--- src/rtl/qs_bank_ctrl.sv ---
// qs_bank_ctrl: controller for a ring of sort banks. Each bank is loaded,
// handed to an external sorter, and then unloaded. Three round-robin pointers
// (write, sort, read) move through the ring, so the three phases can work on
// different banks at the same time while results still leave in load order.
//
// Optional feature macro: QS_BANK_CTRL_OVERFLOW_ERR_EN
//   Defined  : a vector longer than N words is cut off at N words. The bank is
//              flagged with err, and the rest of that vector is accepted and dropped.
//   Undefined: the write address wraps and overwrites earlier words. err is
//              set only by the sorter.

module qs_bank_ctrl #(
   parameter int BANKS_N = 4,
   parameter int N       = 16
) (
   input  logic                       clk,
   input  logic                       rst,
   input  logic                       wr_vld,
   input  logic                       wr_last,
   output logic                       wr_rdy,
   output logic [$clog2(BANKS_N)-1:0] wr_bank,
   output logic [$clog2(N)-1:0]       wr_addr,
   output logic                       sort_start,
   output logic [$clog2(BANKS_N)-1:0] sort_bank,
   input  logic                       sort_done,
   input  logic                       sort_err,
   output logic                       rd_vld,
   input  logic                       rd_rdy,
   output logic [$clog2(BANKS_N)-1:0] rd_bank,
   output logic [$clog2(N)-1:0]       rd_addr,
   output logic                       rd_last,
   output logic                       rd_err,
   output logic                       busy
);

   localparam int BW = $clog2(BANKS_N);
   localparam int AW = $clog2(N);

   typedef enum logic [2:0] {
      ST_IDLE,
      ST_LOADING,
      ST_READY,
      ST_SORTING,
      ST_SORTED,
      ST_UNLOADING
   } bank_state_e;

   bank_state_e       status_q [BANKS_N];
   bank_state_e       status_d [BANKS_N];
   logic [AW-1:0]     n_q      [BANKS_N];
   logic [AW-1:0]     n_d      [BANKS_N];
   logic [BANKS_N-1:0] err_q, err_d;

   logic [BW-1:0]     wr_ptr_q, wr_ptr_d;
   logic [BW-1:0]     sort_ptr_q, sort_ptr_d;
   logic [BW-1:0]     rd_ptr_q, rd_ptr_d;
   logic [AW-1:0]     wr_addr_q, wr_addr_d;
   logic [AW-1:0]     rd_addr_q, rd_addr_d;
   logic              rd_vld_q, rd_vld_d;
   logic              sort_start_q, sort_start_d;

   logic              any_sorting;
   logic              wr_accept;

`ifdef QS_BANK_CTRL_OVERFLOW_ERR_EN
   localparam logic [AW-1:0] ADDR_MAX = AW'(N - 1);
   logic              discard_q, discard_d;
`endif

   assign wr_bank    = wr_ptr_q;
   assign wr_addr    = wr_addr_q;
   assign sort_bank  = sort_ptr_q;
   assign sort_start = sort_start_q;
   assign rd_bank    = rd_ptr_q;
   assign rd_addr    = rd_addr_q;
   assign rd_vld     = rd_vld_q;

   // Status summaries and handshake outputs, all derived from registered state only
   always_comb begin
      any_sorting = 1'b0;
      busy        = 1'b0;
      for (int i = 0; i < BANKS_N; i++) begin
         if (status_q[i] == ST_SORTING) any_sorting = 1'b1;
         if (status_q[i] != ST_IDLE)    busy        = 1'b1;
      end
      wr_rdy = (status_q[wr_ptr_q] == ST_IDLE) || (status_q[wr_ptr_q] == ST_LOADING);
`ifdef QS_BANK_CTRL_OVERFLOW_ERR_EN
      // While the tail of an overlong vector is being dropped, no bank is involved
      if (discard_q) wr_rdy = 1'b1;
`endif
      rd_last = rd_vld_q && (rd_addr_q == n_q[rd_ptr_q]);
      rd_err  = rd_vld_q && err_q[rd_ptr_q];
   end

   // Next-state logic: the load, sort and unload stages only touch banks in their
   // own states, so their updates never collide on the same bank in one cycle
   always_comb begin
      status_d     = status_q;
      n_d          = n_q;
      err_d        = err_q;
      wr_ptr_d     = wr_ptr_q;
      sort_ptr_d   = sort_ptr_q;
      rd_ptr_d     = rd_ptr_q;
      wr_addr_d    = wr_addr_q;
      rd_addr_d    = rd_addr_q;
      rd_vld_d     = rd_vld_q;
      sort_start_d = 1'b0;
`ifdef QS_BANK_CTRL_OVERFLOW_ERR_EN
      discard_d    = discard_q;
`endif
      wr_accept    = wr_vld && wr_rdy;

      if (wr_accept) begin
`ifdef QS_BANK_CTRL_OVERFLOW_ERR_EN
         if (discard_q) begin
            if (wr_last) discard_d = 1'b0;
         end else
`endif
         begin
            status_d[wr_ptr_q] = ST_LOADING;
            if (wr_last) begin
               n_d[wr_ptr_q]      = wr_addr_q;
               status_d[wr_ptr_q] = ST_READY;
               wr_addr_d          = '0;
               wr_ptr_d           = wr_ptr_q + 1'b1;
            end
`ifdef QS_BANK_CTRL_OVERFLOW_ERR_EN
            else if (wr_addr_q == ADDR_MAX) begin
               n_d[wr_ptr_q]      = ADDR_MAX;
               err_d[wr_ptr_q]    = 1'b1;
               status_d[wr_ptr_q] = ST_READY;
               wr_addr_d          = '0;
               wr_ptr_d           = wr_ptr_q + 1'b1;
               discard_d          = 1'b1;
            end
`endif
            else begin
               wr_addr_d = wr_addr_q + 1'b1;
            end
         end
      end

      if (status_q[sort_ptr_q] == ST_READY && !any_sorting) begin
         status_d[sort_ptr_q] = ST_SORTING;
         sort_start_d         = 1'b1;
      end

      if (sort_done && any_sorting) begin
         status_d[sort_ptr_q] = ST_SORTED;
         err_d[sort_ptr_q]    = err_q[sort_ptr_q] | sort_err;
         sort_ptr_d           = sort_ptr_q + 1'b1;
      end

      if (!rd_vld_q && status_q[rd_ptr_q] == ST_SORTED) begin
         status_d[rd_ptr_q] = ST_UNLOADING;
         rd_vld_d           = 1'b1;
         rd_addr_d          = '0;
      end

      if (rd_vld_q && rd_rdy) begin
         if (rd_last) begin
            status_d[rd_ptr_q] = ST_IDLE;
            err_d[rd_ptr_q]    = 1'b0;
            rd_vld_d           = 1'b0;
            rd_addr_d          = '0;
            rd_ptr_d           = rd_ptr_q + 1'b1;
         end else begin
            rd_addr_d = rd_addr_q + 1'b1;
         end
      end
   end

   // State registers with synchronous reset that abandons every bank
   always_ff @(posedge clk) begin
      if (rst) begin
         for (int i = 0; i < BANKS_N; i++) begin
            status_q[i] <= ST_IDLE;
            n_q[i]      <= '0;
         end
         err_q        <= '0;
         wr_ptr_q     <= '0;
         sort_ptr_q   <= '0;
         rd_ptr_q     <= '0;
         wr_addr_q    <= '0;
         rd_addr_q    <= '0;
         rd_vld_q     <= 1'b0;
         sort_start_q <= 1'b0;
`ifdef QS_BANK_CTRL_OVERFLOW_ERR_EN
         discard_q    <= 1'b0;
`endif
      end else begin
         status_q     <= status_d;
         n_q          <= n_d;
         err_q        <= err_d;
         wr_ptr_q     <= wr_ptr_d;
         sort_ptr_q   <= sort_ptr_d;
         rd_ptr_q     <= rd_ptr_d;
         wr_addr_q    <= wr_addr_d;
         rd_addr_q    <= rd_addr_d;
         rd_vld_q     <= rd_vld_d;
         sort_start_q <= sort_start_d;
`ifdef QS_BANK_CTRL_OVERFLOW_ERR_EN
         discard_q    <= discard_d;
`endif
      end
   end

endmodule

--- config.mk ---
export PLATFORM = ihp-sg13g2
export DESIGN_NAME = qs_bank_ctrl
export DESIGN_NICKNAME = d
export VERILOG_FILES = /design/src/rtl/qs_bank_ctrl.sv
export SDC_FILE = /design/constraint.sdc
export NUM_CORES = 1
export LEC_CHECK = 0
export BUFFER_PORTS_ARGS = -buffer_cell sg13g2_buf_2
export CAP_MARGIN = 15
export CORE_MARGIN = 24
export CORE_UTILIZATION = 50
export DETAILED_ROUTE_END_ITERATION = 10
export GPL_ROUTABILITY_DRIVEN = 1
export HOLD_SLACK_MARGIN = 0.15
export PLACE_DENSITY_LB_ADDON = 0.12
export SETUP_SLACK_MARGIN = 0.02
export SYNTH_ARGS = -nofsm -noshare
export SYNTH_HDL_FRONTEND = slang
export SYNTH_SLANG_ARGS = --single-unit
export TNS_END_PERCENT = 10
--- constraint.sdc ---
create_clock -name clk -period 1.1 [get_ports clk]
set_input_delay 0.055 -clock clk [delete_from_list [all_inputs] [get_ports clk]]
set_output_delay 0.055 -clock clk [all_outputs]
set_load 0.01 [all_outputs]
# Word level (Yosys, flattened, before mapping)
# Cells that the tools add are included.
[totals]
register_bits = 48
inputBits = 7
elab_cells = 141
[classes]
n_addsub = 5
n_reduce_logical = 23
eq_ne = 8
mux = 56
bitwise = 23
magnitude_cmp = 10
[ops]
columns = ["operator", "n"]
rows = [
  ["$mux 12", 7],
  ["$mux 4", 10],
  ["$mux 3", 9],
  ["$and 8x8->8", 3],
  ["$not 8->8", 3],
  ["$bmux 3 s2", 3],
  ["$demux 3 s2", 3],
  ["$bwmux 16", 1],
  ["$mux 1", 16],
  ["$or 8x8->8", 2],
  ["$eq 3x2->1 const B", 5],
  ["$and 12x12->12", 1],
  ["$and 4x4->4", 3],
  ["$logic_and 1x1->1", 12],
  ["$not 12->12", 1],
  ["$not 4->4", 3],
  ["$or 4x4->4", 3],
  ["$reduce_bool 3->1", 4],
  ["$ge 3x3->1 const B", 3],
  ["$lt 3x1->1 const B", 3],
  ["$not 2->3", 3],
  ["$add 4x1->4 const B", 2],
  ["$bmux 4 s2", 1],
  ["$demux 4 s2", 1],
  ["other kinds (15)", 23],
]

# Longest topological paths before layout
# Gate-level depths: netlist of run 1.
[logic_depth]
depth_word = 19
depth_mapped = 9
mapped_depth_nobuf = 7

# Worst setup path after synthesis of run 1
# Ideal clock, no wire load.
[synth_timing]
kind = "flip-flop to flip-flop"
start = "register rd_ptr_q[0] (netlist: rd_bank[0])"
end = "register rd_ptr_q[0] (netlist: rd_bank[0])"
stages_incl_launch_ff = 9
setup_slack_ns = -0.160
arrival_time_ns = 1.139
synth_period_minus_slack_ns = 1.260
cell_sequence = "dfrbpq_1 -> buf_8 -> mux4_1 -> xnor2_1 -> nand2_1 -> or3_1 -> buf_4 -> nor2_1 -> mux2_1"
[synth_between]
elab_chain_cells = 7
[synth_lines]
columns = ["item", "line_no", "rtl"]
rows = [
  ["start: declaration", "56", "logic [BW-1:0] rd_ptr_q, rd_ptr_d;"],
  ["start signal: assignment", "197", "rd_ptr_q <= rd_ptr_d;"],
  ["$not 2->3 (not written as such)", "91", "rd_last = rd_vld_q && (rd_addr_q == n_q[rd_ptr_q]);"],
  ["$bmux 4 s2", "91", ""],
  ["$mux 4 (not written as such) (2 in a row)", "91", ""],
  ["$eq 4x4->1", "91", ""],
  ["$logic_and 1x1->1", "91", ""],
  ["$reduce_and 2->1 (no line)", "--", ""],
]
# Several ways; a longest one is shown, not always the timed one. The select of a mux whose other input is x is not followed.
# A chain may end at the register's enable or synchronous reset.

# Worst setup path in the final report of run 1
[layout_timing]
start = "register rd_ptr_q[0] (netlist: rd_bank[0])"
end = "register err_q[0]"
[layout_between]
elab_chain_cells = 8
[layout_lines]
columns = ["item", "line_no", "rtl"]
rows = [
  ["$lt 2x3->1 (not written as such), or another cell as far along", "163", "err_d[rd_ptr_q] = 1'b0;"],
  ["$logic_and 1x1->1 (not written as such) or $bmux 4 s2 (tied branches)", "163, 91", ""],
  ["$mux 1 (not written as such) or $mux 4 (tied branches)", "163, 91", ""],
  ["$demux 1 s2 or $mux 4 (tied branches)", "163, 91", ""],
  ["$not 4->4 (no line) or $eq 4x4->1 (tied branches)", "--", ""],
  ["$and 4x4->4 (no line) or $logic_and 1x1->1 (tied branches)", "--", ""],
  ["$mux 4 (*)", "161", "if (rd_last) begin"],
  ["$mux 4 (*)", "160", "if (rd_vld_q && rd_rdy) begin"],
  ["end signal: assignment", "194", "err_q <= err_d;"],
  ["end: declaration", "52", "logic [BANKS_N-1:0] err_q, err_d;"],
]
# Every way passes the cells marked *; elsewhere a longest branch is shown, timed or not. The select of a mux whose other input is x is not followed.

==> results of run 1 <==
cell type report:
class	instances	area (sq um)
inverters	11	67.1
multi-input cells	229	2580
tie cells	48	348
fillers	527	3210
repair buffers	131	1150
flip-flops and latches	48	2370
clock buffers	16	181
layer usage:
metal   routed length (um)  up-vias
Metal2                5150     1157
Metal5                   0        -
Metal3                4730       67
Metal1                   -     1419
Metal4                 417        0
power by group through the flow:
stage / registers [W] / logic [W] / clock network, W
floorplan: 0.00244 / 0.000177 / 0
global placement: 0.00245 / 0.000282 / 0
detailed placement: 0.00245 / 0.000284 / 0
CTS: 0.00241 / 0.000302 / 0.000781
global route: 0.00241 / 0.000344 / 0.000862
finish: 0.00242 / 0.000311 / 0.000752
what timing repair did:
action                     in CTS  in global routing
hold endpoints to repair       10                  1
setup endpoints to repair      42                 45
pin swaps                       9                  8
hold buffers                    4                  1
setup buffers                   3                  2
gates resized for setup        17                 14
worst paths after layout:
path / from / end / slack, ps / cells after the start
max: rd_bank[0] / err_q[0] / -240 / 7
max reg2reg: rd_bank[0] / err_q[0] / -240 / 7
min: wr_last / wr_bank[0] / 170 / 5
min reg2reg: status_q[2] / status_q[2] / 330 / 2
per-stage QoR:
step / utilization (%) / hold WS (ps) / total power [W] / TNS [ps] / cells
after CTS: 66.5 / 151 / 0.00350 / -4920 / 480
after global routing: 67.6 / 176 / 0.00362 / -7120 / 483
after detailed placement: 63.2 / 247 / 0.00273 / -4390 / 457
after floorplan: - / 174 / 0.00262 / -1160 / 353
after global placement: 63.2 / 242 / 0.00273 / -3300 / 457
final: 67.6 / 172 / 0.00348 / -4840 / 483
state kept, by name (all words and copies together) (netlist names):
name,count
rd_vld,1
rd_addr,4
status_q,12
n_q,16
err_q,4
sort_start,1
wr_bank,2
sort_bank,2
wr_addr,4
rd_bank,2
worst register-to-register path, stage by stage, from the launching register on:
cell and delay [ps]:
dfrbpq_2 250, buf_2 110, mux4_1 230, xnor2_1 90, or3_2 190, buf_4 110, nor4_2 160, nor4_1 80
layout by cell type (no fill, tap or decap), drive strengths merged:
master         n
or2            9
o21ai         16
a21o           2
nand3b         6
and2          11
nor2          38
or3            2
xnor2          7
a21oi         19
tiehi         48
dlygate4sd3    5
and4           1
nor2b         25
a221oi         2
nand2b         6
and3           2
xor2           2
nor4          10
mux4           8
mux2          15
nand2         17
buf          142
nor3          11
nand3          6
a22oi          3
dfrbpq        48
nand4         11
inv           11
cells by family (layout without fill, tap and decap cells):
group | count (synthesis) | in the layout | share of synthesized area (%)
AO/OA/AOI/OAI | 42 | 42 | 8.14
flip-flops | 48 | 48 | 46.1
other | 1 | 48 | 0.142
XOR/XNOR | 9 | 9 | 2.56
AND/OR/NAND/NOR | 155 | 155 | 27.5
buffers and inverters | 28 | 158 | 4.23
multiplexers | 23 | 23 | 11.3
==> summary.md, run 1 <==
| Metric | Value |
|---|---|
| Status | finished, violations left |
| Failing checks | negative setup slack |
| Final WL | 10.3 mm |
| Metal3 Usage GRT | 10.5% |
| CTS Buf Count | 9 |
| Seq/Total Area, Yosys | 46.1% |
| GR Util Metal2 | 16.7% |
| Synth Instances | 306 |
| Clock Skews | 4.26 ps |
| Data required, critical path | 1210 ps |
| H-tree depth reported by CTS | 3 |
| Longest Clk Path Bufs | 2 |
| Grt Metal4 use | 0.356% |
| Final WS setup | -239 ps |
| First-pass DRT Iterations | 4 |
| Initial Util | 51.5% |
| Global-route wire length before repair | 16.6 mm |
| Final Hold Violating Endpoints | 0 |
| Critical Path Max Stage Delay | 250 ps |
| Area Growth Syn to Fin | 31.2% |
| Crit. End Element | flip-flop |
| Die height | 149 um |
| Detailed-route wire length per cell | 21.3 um |
| Crit path buf inv count | 2 |
| Area after DPL | 6260 sq um |
| Max Clk Rate | 0.747 GHz |
| Tmin final | 1340 ps |
| Ys flop type | dfrbpq_1 |
| Crit share post-route | 122% |
| CTS tree | done |
| Switch share | 16.2% |
| Lkg Pwr | 229 nW |
| Clock Latency Late Sink | 230 ps |
| Hold Crit Class | in -> reg |
| Max_slew headroom | 90.4% |
| Port Buffers | 26 |
| CP Launch Type | flip-flop |
| Largest fanout on the critical path | 6 |
| Pins over their fanout limit | 0 |
| Max Slew Vio Count | 0 |
| N_diodes | 0 |
| Commonest cells in the netlist | dfrbpq_1, nor2_1, nor2b_1 |
| Initial DRC count | 206 |
| Pre-CTS WS | -210 ps |
| Nets | 485 |
| RSZ-0062 raised after global routing | true |
| Synth top area share | 46.1% |
| Synth unique cells | 34 |
| Max Cap Viol | 0 |
| Largest net degree at the start of global routing | 9 |
| Overflow after GRT | 0 |
| Antenna Nets Post-Route | 0 |
| VDD IR-drop max | 0.00542 V |
| YS warnings | 1 |
| Int Pwr | 0.00292 W |
| Mapped cell area | 5100 sq um |
| Clock sink total | 48 |
| Mean Syn Cell Area | 16.7 sq um |
| Clock Pin Slew Worst Setup and Hold Paths | 50 ps |
| Top delay family on crit path | simple AND/OR/NAND/NOR gates |
| Avg Vias per Cell | 5.47 |
| PwrDens | 520 nW/um^2 |
| Gpl congestion | 0.515 |
| DR vias | 2643 |
| Largest cells by area after synthesis | dfrbpq_1, mux4_1, nor2_1, mux2_1, nor2b_1 |
| Crit-path cells | buf_2 > mux4_1 > xnor2_1 > or3_2 > buf_4 > nor4_2 > nor4_1 |
| Drt drc | 0 |
| Die outline area | 22200 sq um |
| Psw | 0.000564 W |
| Detailed Place HPWL | 8.24 mm |
| Share of cells above drive strength 1 | 16.6% |
| Least-Margin Pin Slew | 241 ps |
| Vias in the first global route | 2681 |
| Die Width | 149 um |
| Area of the core | 9910 sq um |
| # rows | 26 |
| Total GRT Usage | 6.72% |
| Sequential share of power | 69.4% |
| IO Count | 27 |
| CTS root buffer | buf_4 |
| Setup-failing EPs final | 26 |
| GRT busiest layer | Metal2 |
| Tap Cells | 0 |
| Area leader, netlist | dfrbpq_1 |
| WS Path Type | reg -> reg |
| Initial antenna violation count | 0 |
| Top-count cell post-synth | dfrbpq_1 |
| CP max-delay cell | dfrbpq_2 |
| Worst EP arrival | 1440 ps |
| Synth Register Bits | 48 |
| Proportion of power drawn by the clock network | 21.6% |
| Logic pwr share | 8.9% |
| Final instance area | 6690 sq um |
(Power assumes the default switching activity.)
==> inputs of run 2 (changes only) <==
RECOVER_POWER = 50   (was not set)
==> run 2 against run 1 <==
  * The flow still finishes with violations (negative setup slack)
  * Combinational power is essentially flat
  * Wire length grew 0.18%
  * Register-to-register slack is essentially flat
  * Global-route usage is the same
  * Critical path type is now reg -> out
  * Critical endpoint is now rd_last
  * Largest power group unchanged
==> summary.md, run 2 (synthesized netlist as in run 1, its figures left out) <==
| Metric | Value |
|---|---|
| Final Hold Violating Endpoints | 0 (unchanged) |
| Failing checks | negative setup slack (unchanged) |
| Largest net degree at the start of global routing | 9 (unchanged) |
| CP startpoint | rd_bank[0] (unchanged) |
| Status | finished, violations left (unchanged) |
| Crit share post-route | 122% (about the same) |
| Drt drc | 0 (unchanged) |
| Clock Latency Late Sink | 230 ps (about the same) |
| RR Startpoint | rd_bank[0] (unchanged) |
| Die Width | 149 um (unchanged) |
| Gpl congestion | 0.515 (unchanged) |
| RSZ-0062 raised after global routing | true (unchanged) |
| N_diodes | 0 (unchanged) |
| WS Path Type | reg -> out (was reg -> reg) |
| Worst EP arrival | 1280 ps (was 1440 ps) |
| Max Cap Viol | 0 (unchanged) |
| Longest Clk Path Bufs | 2 (unchanged) |
| Max reg flops | 16 (unchanged) |
| Max Slew Vio Count | 0 (unchanged) |
| Nets | 485 (unchanged) |
| Pre-CTS WS | -210 ps (unchanged) |
| Crit-path cells | buf_2 > mux4_1 > xnor2_1 > or3_2 > inv_4 > buf_1 > buf_2 (was buf_2 > mux4_1 > xnor2_1 > or3_2 > buf_4 > nor4_2 > nor4_1) |
| Vias in the first global route | 2681 (unchanged) |
| WL Metal2 | 5.20 mm (was 5.15 mm) |
| Tap Cells | 0 (unchanged) |
| Detailed-route wire length per cell | 21.3 um (about the same) |
| Antenna Nets Post-Route | 0 (unchanged) |
| Data required, critical path | 1040 ps (was 1210 ps) |
| CTS root buffer | buf_4 (unchanged) |
| H-tree depth reported by CTS | 3 (unchanged) |
| Hold Slack | 175 ps (was 172 ps) |
| Detailed Place HPWL | 8.24 mm (unchanged) |
| DR vias | 2651 (was 2643) |
| Most frequent cells in the layout | buf_1, tiehi, dfrbpq_1 (unchanged) |
| CTS Buf Count | 9 (unchanged) |
| CP max-delay cell | dfrbpq_2 (unchanged) |
| Metal4 wire len | 388 um (was 417 um) |
| Port Buffers | 26 (unchanged) |
| Setup-failing EPs final | 26 (unchanged) |
| CTS tree | done (unchanged) |
| Final WL | 10.3 mm (about the same) |
| IO Count | 27 (unchanged) |
| Die height | 149 um (unchanged) |
| Global-route wire length before repair | 16.6 mm (unchanged) |
| Lkg Pwr | 229 nW (about the same) |
| CP Launch Type | flip-flop (unchanged) |
| Initial DRC count | 234 (was 206) |
| Max_slew headroom | 90.4% (about the same) |
| Hold Crit Class | in -> reg (unchanged) |
| Max Clk Rate | 0.747 GHz (about the same) |
| Avg Vias per Cell | 5.49 (was 5.47) |
| Most Frequent Cell on Critical Path | buf_2 |
| Critical Path Max Stage Delay | 250 ps (about the same) |
| Pins over their fanout limit | 0 (unchanged) |
| Clock sink total | 48 (unchanged) |
| Share of cells above drive strength 1 | 13.5% (was 16.6%) |
| # rows | 26 (unchanged) |
| Worst Hold Launch | wr_last (unchanged) |
| Clock Skews | 4.55 ps (was 4.26 ps) |
| PwrDens | 523 nW/um^2 (was 520 nW/um^2) |
| Clock Pin Slew Worst Setup and Hold Paths | 50 ps (about the same) |
| Crit. End Element | output port (was flip-flop) |
| Tmin final | 1340 ps (about the same) |
| Top Registers | n_q (16), status_q (12) (unchanged) |
| Die outline area | 22200 sq um (unchanged) |
| Largest fanout on the critical path | 6 (unchanged) |
| Least-Margin Pin Slew | 241 ps (about the same) |
| Total GRT Usage | 6.72% (unchanged) |
| Final WS setup | -239 ps (about the same) |
| Most common cell after layout, fill and taps aside | buf_1 (unchanged) |
| Area Growth Syn to Fin | 30.7% (was 31.2%) |
| First-pass DRT Iterations | 4 (unchanged) |
| Initial antenna violation count | 0 (unchanged) |
| Area of the core | 9910 sq um (unchanged) |
| Largest reg by FF count | n_q (unchanged) |
| Overflow after GRT | 0 (unchanged) |
| Initial Util | 51.5% (unchanged) |
| Metal3 WL post-DR | 4.71 mm (was 4.73 mm) |
| VDD IR-drop max | 0.00543 V (was 0.00542 V) |
## run 2: changes by cell type in the layout (fill, tap and decap cells not counted)
| cell | change |
|---|---|
| buf_1 | +14 |
| buf_2 | -14 |
| dfrbpq_1 | +1 |
| dfrbpq_2 | -1 |
## run 2: worst max-delay path, delay by kind of cell, from the launching register on
family                 cells  cell delay [ps]
flip-flops                 1              250
multiplexers               1              220
AND/OR/NAND/NOR            1              190
XOR/XNOR                   1               90
buffers and inverters      4              300
## run 2: where the power goes
group          switching (W)  total (W)  internal, W
registers          0.0000207    0.00242      0.00240
clock network       0.000385   0.000758     0.000372
logic               0.000163   0.000310     0.000146
total               0.000569    0.00348      0.00291
## run 2: timing repair
item                                    in CTS  in global routing
endpoints found under the hold margin       10                  1
pin swaps                                    9                  8
hold buffers                                 4                  1
endpoints found under the setup margin      42                 45
gates resized for setup                     17                 14
setup buffers                                3                  2
## run 2: final cells by class
class	count	area, sq um
inverter	11	67.1
timing repair buffer	131	1130
clock buffer	16	181
fill	529	3240
tie	48	348
multi-input combinational	229	2580
sequential	48	2360
## run 2: metal layers
metal   global-route usage (%)  part of all wire (%)
Metal4                   0.356                   3.8
Metal5                       0                  0.12
Metal2                    16.7                    50
Metal3                    10.5                    46
## run 2: path summary, 6_finish.rpt
check	end	slack [ps]	cells after the start
max reg2reg	status_q[11]	-240	7
min	wr_bank[0]	180	5
min reg2reg	status_q[2]	330	2
max	rd_last	-240	7
## run 2: per-stage QoR
stage | std cells | utilization [%] | total power [W] | area (sq um) | TNS (ps)
4_1_cts | 480 | 66.5 | 0.00350 | 6580 | -4920
2_1_floorplan | 353 | - | 0.00262 | 5450 | -1160
6_report | 483 | 67.3 | 0.00348 | 6670 | -4860
3_5_place_dp | 457 | 63.2 | 0.00273 | 6260 | -4390
5_1_grt | 483 | 67.3 | 0.00362 | 6670 | -7130
3_3_place_gp | 457 | 63.2 | 0.00273 | 6260 | -3300
==> inputs of run 3 (changes only) <==
--- a/config.mk
+++ b/config.mk
@@ -15,3 +15,2 @@
 export PLACE_DENSITY_LB_ADDON = 0.12
-export RECOVER_POWER = 50
 export SETUP_SLACK_MARGIN = 0.02
--- a/constraint.sdc
+++ b/constraint.sdc
@@ -3,2 +3,2 @@
 set_output_delay 0.055 -clock clk [all_outputs]
-set_load 0.01 [all_outputs]
+set_load 0.02 [all_outputs]
==> run 3 against run 2 <==
  * The flow still finishes with violations (negative setup slack)
  * Wire length is 1.1% higher
  * Non-clock buffer count is 1 higher
  * Die area stayed put
  * Fmax is 4.7% lower
  * Flip-flop and latch count stayed put
  * Critical path depth is 1 higher
  * Global-route usage hardly changed
  * Sequential power hardly changed
  * Critical endpoint is now status_q[11]
  * Largest power group unchanged
  * Highest routed layer is now Metal4
==> summary.md, run 3 (synthesized netlist as in run 1, its figures left out) <==
| Metric | Value |
|---|---|
| Clock Skews | 6.00 ps (was 4.55 ps) |
| CTS tree | done (unchanged) |
| Detailed-route wire length per cell | 21.5 um (was 21.3 um) |
| Port Buffers | 26 (unchanged) |
| Hold Path Sink | wr_addr[1] (was wr_bank[0]) |
| Final Hold Violating Endpoints | 0 (unchanged) |
| First-pass DRT Iterations | 4 (unchanged) |
| Initial DRC count | 199 (was 234) |
| Die outline area | 22200 sq um (unchanged) |
| Max Clk Rate | 0.712 GHz (was 0.747 GHz) |
| Cells on worst reg2reg path | 8 (was 7) |
| Int Pwr | 0.00292 W (was 0.00291 W) |
| Largest reg by FF count | n_q (unchanged) |
| Most common cell after layout, fill and taps aside | buf_1 (unchanged) |
| Fin Setup TNS | -5370 ps (was -4860 ps) |
| Drt drc | 0 (unchanged) |
| Tot Pwr | 0.00350 W (was 0.00348 W) |
| Crit share post-route | 128% (was 122%) |
| Final WS setup | -305 ps (was -239 ps) |
| Pins over their fanout limit | 0 (unchanged) |
| Tap Cells | 0 (unchanged) |
| Tmin final | 1400 ps (was 1340 ps) |
| Sequential share of power | 69.0% (was 69.4%) |
| Register-to-register path setup slack | -300 ps (was -240 ps) |
| Switch share | 16.5% (was 16.3%) |
| Max Slew Vio Count | 0 (unchanged) |
| IO Count | 27 (unchanged) |
| Data required, critical path | 1210 ps (was 1040 ps) |
| VDD IR-drop max | 0.00483 V (was 0.00543 V) |
| Fill count | 510 (was 529) |
| PwrDens | 516 nW/um^2 (was 523 nW/um^2) |
| Largest net degree at the start of global routing | 9 (unchanged) |
| Global-route wire length before repair | 16.6 mm (about the same) |
| Final WL | 10.4 mm (was 10.3 mm) |
| Initial antenna violation count | 0 (unchanged) |
| Clock Pin Slew Worst Setup and Hold Paths | 50 ps (about the same) |
| Total GRT Usage | 6.72% (about the same) |
| Max_slew headroom | 91.8% (was 90.4%) |
| WS Path Type | reg -> reg (was reg -> out) |
| Die Width | 149 um (unchanged) |
| Nets | 486 (was 485) |
| Area of the core | 9910 sq um (unchanged) |
| Area Growth Syn to Fin | 32.9% (was 30.7%) |
| Detailed Place HPWL | 8.24 mm (unchanged) |
| Longest Clk Path Bufs | 2 (unchanged) |
| Least-Margin Pin Slew | 205 ps (was 241 ps) |
| Clock Latency Late Sink | 230 ps (about the same) |
| Proportion of power drawn by the clock network | 21.5% (was 21.7%) |
| Hold Crit Class | in -> reg (unchanged) |
| Max Cap Viol | 0 (unchanged) |
| Failing checks | negative setup slack (unchanged) |
| CP Launch Type | flip-flop (unchanged) |
| Die height | 149 um (unchanged) |
| Top Registers | n_q (16), status_q (12) (unchanged) |
| Pre-CTS WS | -210 ps (unchanged) |
| Vias in the first global route | 2666 (was 2681) |
| Setup-failing EPs final | 26 (unchanged) |
| Most frequent cells in the layout | buf_1, tiehi, dfrbpq_1 (unchanged) |
| RR Startpoint | rd_bank[0] (unchanged) |
| FF-to-FF End | status_q[11] (unchanged) |
| H-tree depth reported by CTS | 3 (unchanged) |
| Crit. End Element | flip-flop (was output port) |
| Min-Delay Path Depth | 4 (was 5) |
| Overflow after GRT | 0 (unchanged) |
| Gpl congestion | 0.515 (unchanged) |
| Lkg Pwr | 228 nW (was 229 nW) |
| Psw | 0.000578 W (was 0.000569 W) |
| Max reg flops | 16 (unchanged) |
| N_diodes | 0 (unchanged) |
| RSZ-0062 raised after global routing | true (unchanged) |
| Worst EP arrival | 1510 ps (was 1280 ps) |
| CTS Buf Count | 9 (unchanged) |
| Clock sink total | 48 (unchanged) |
| # rows | 26 (unchanged) |
| Cell Count, Final, Fillers Out | 484 (was 483) |
| Share of cells above drive strength 1 | 18.0% (was 13.5%) |
| Initial Util | 51.5% (unchanged) |
| Largest fanout on the critical path | 6 (unchanged) |
| Status | finished, violations left (unchanged) |
| Util after Layout | 68.5% (was 67.3%) |
| Antenna Nets Post-Route | 0 (unchanged) |
| CTS root buffer | buf_4 (unchanged) |
| DR vias | 2636 (was 2651) |
| Inst Count DP | 457 (unchanged) |
| Worst Hold Launch | wr_vld (was wr_last) |
| Logic pwr share | 9.5% (was 8.9%) |
| Avg Vias per Cell | 5.45 (was 5.49) |
run 3: cell count changes in the layout (fill, tap and decap cells not counted), sizes merged:
| cell | delta |
|---|---|
| buf | +2 |
| dlygate4sd3 | -1 |
run 3: through the flow:
step	hold slack [ps]	area, sq um
final	172	6780
after global routing	151	6780
after CTS	151	6640
after detailed placement	247	6260
after global placement	242	6260
after floorplan	174	5450
run 3: power by group through the flow:
stage          clock network, W  logic [W]  registers, W
3_5_place_dp                  0   0.000295       0.00245
4_1_cts                0.000781   0.000316       0.00241
6_report               0.000752   0.000332       0.00242
3_3_place_gp                  0   0.000292       0.00245
2_1_floorplan                 0   0.000182       0.00245
5_1_grt                0.000862   0.000363       0.00241
run 3: what timing repair did:
item | CTS | global route
pin swaps | 10 | 11
hold buffers | 4 | 0
setup buffers | 3 | 4
endpoints found under the hold margin | 10 | 0
resized for setup | 24 | 17
endpoints found under the setup margin | 42 | 45
cloned | 0 | 0
run 3: how the worst max path moves through the flow:
stage,slack [ps],start,endpoint,cells after the start
after global routing,-360,rd_bank[0],status_q[11],8
after detailed placement,-210,rd_bank[0],rd_bank[1],7
final,-300,rd_bank[0],status_q[11],8
after CTS,-240,rd_bank[0],rd_last,7
after global placement,-150,rd_bank[0],rd_bank[1],7
after floorplan,-130,rd_bank[0],rd_bank[0],8
run 3: layout make-up:
class	instances	area (sq um)	area share, %
inverters	11	67.1	0.990
clock buffers	16	181	2.68
repair buffers	132	1220	18.0
multi-input cells	229	2600	38.4
flip-flops and latches	48	2370	34.9
tie cells	48	348	5.14
run 3: per-layer routing:
| layer | part of all wire, % | global-route usage, % | vias to the layer above | routed length (um) |
|---|---|---|---|---|
| Metal4 | 4.0 | 0.105 | 0 | 412 |
| Metal3 | 46 | 10.6 | 54 | 4760 |
| Metal5 | 0 | 0 | - | 0 |
| Metal2 | 50 | 16.9 | 1164 | 5260 |
| Metal1 | - | - | 1418 | - |
run 3: critical path, cell delays in order, from the launching register on:
cell,delay [ps]
dfrbpq_2,240
buf_2,110
mux4_1,220
xnor2_1,90
or3_2,220
buf_8,100
nor4_2,120
buf_2,140
nor3_2,50
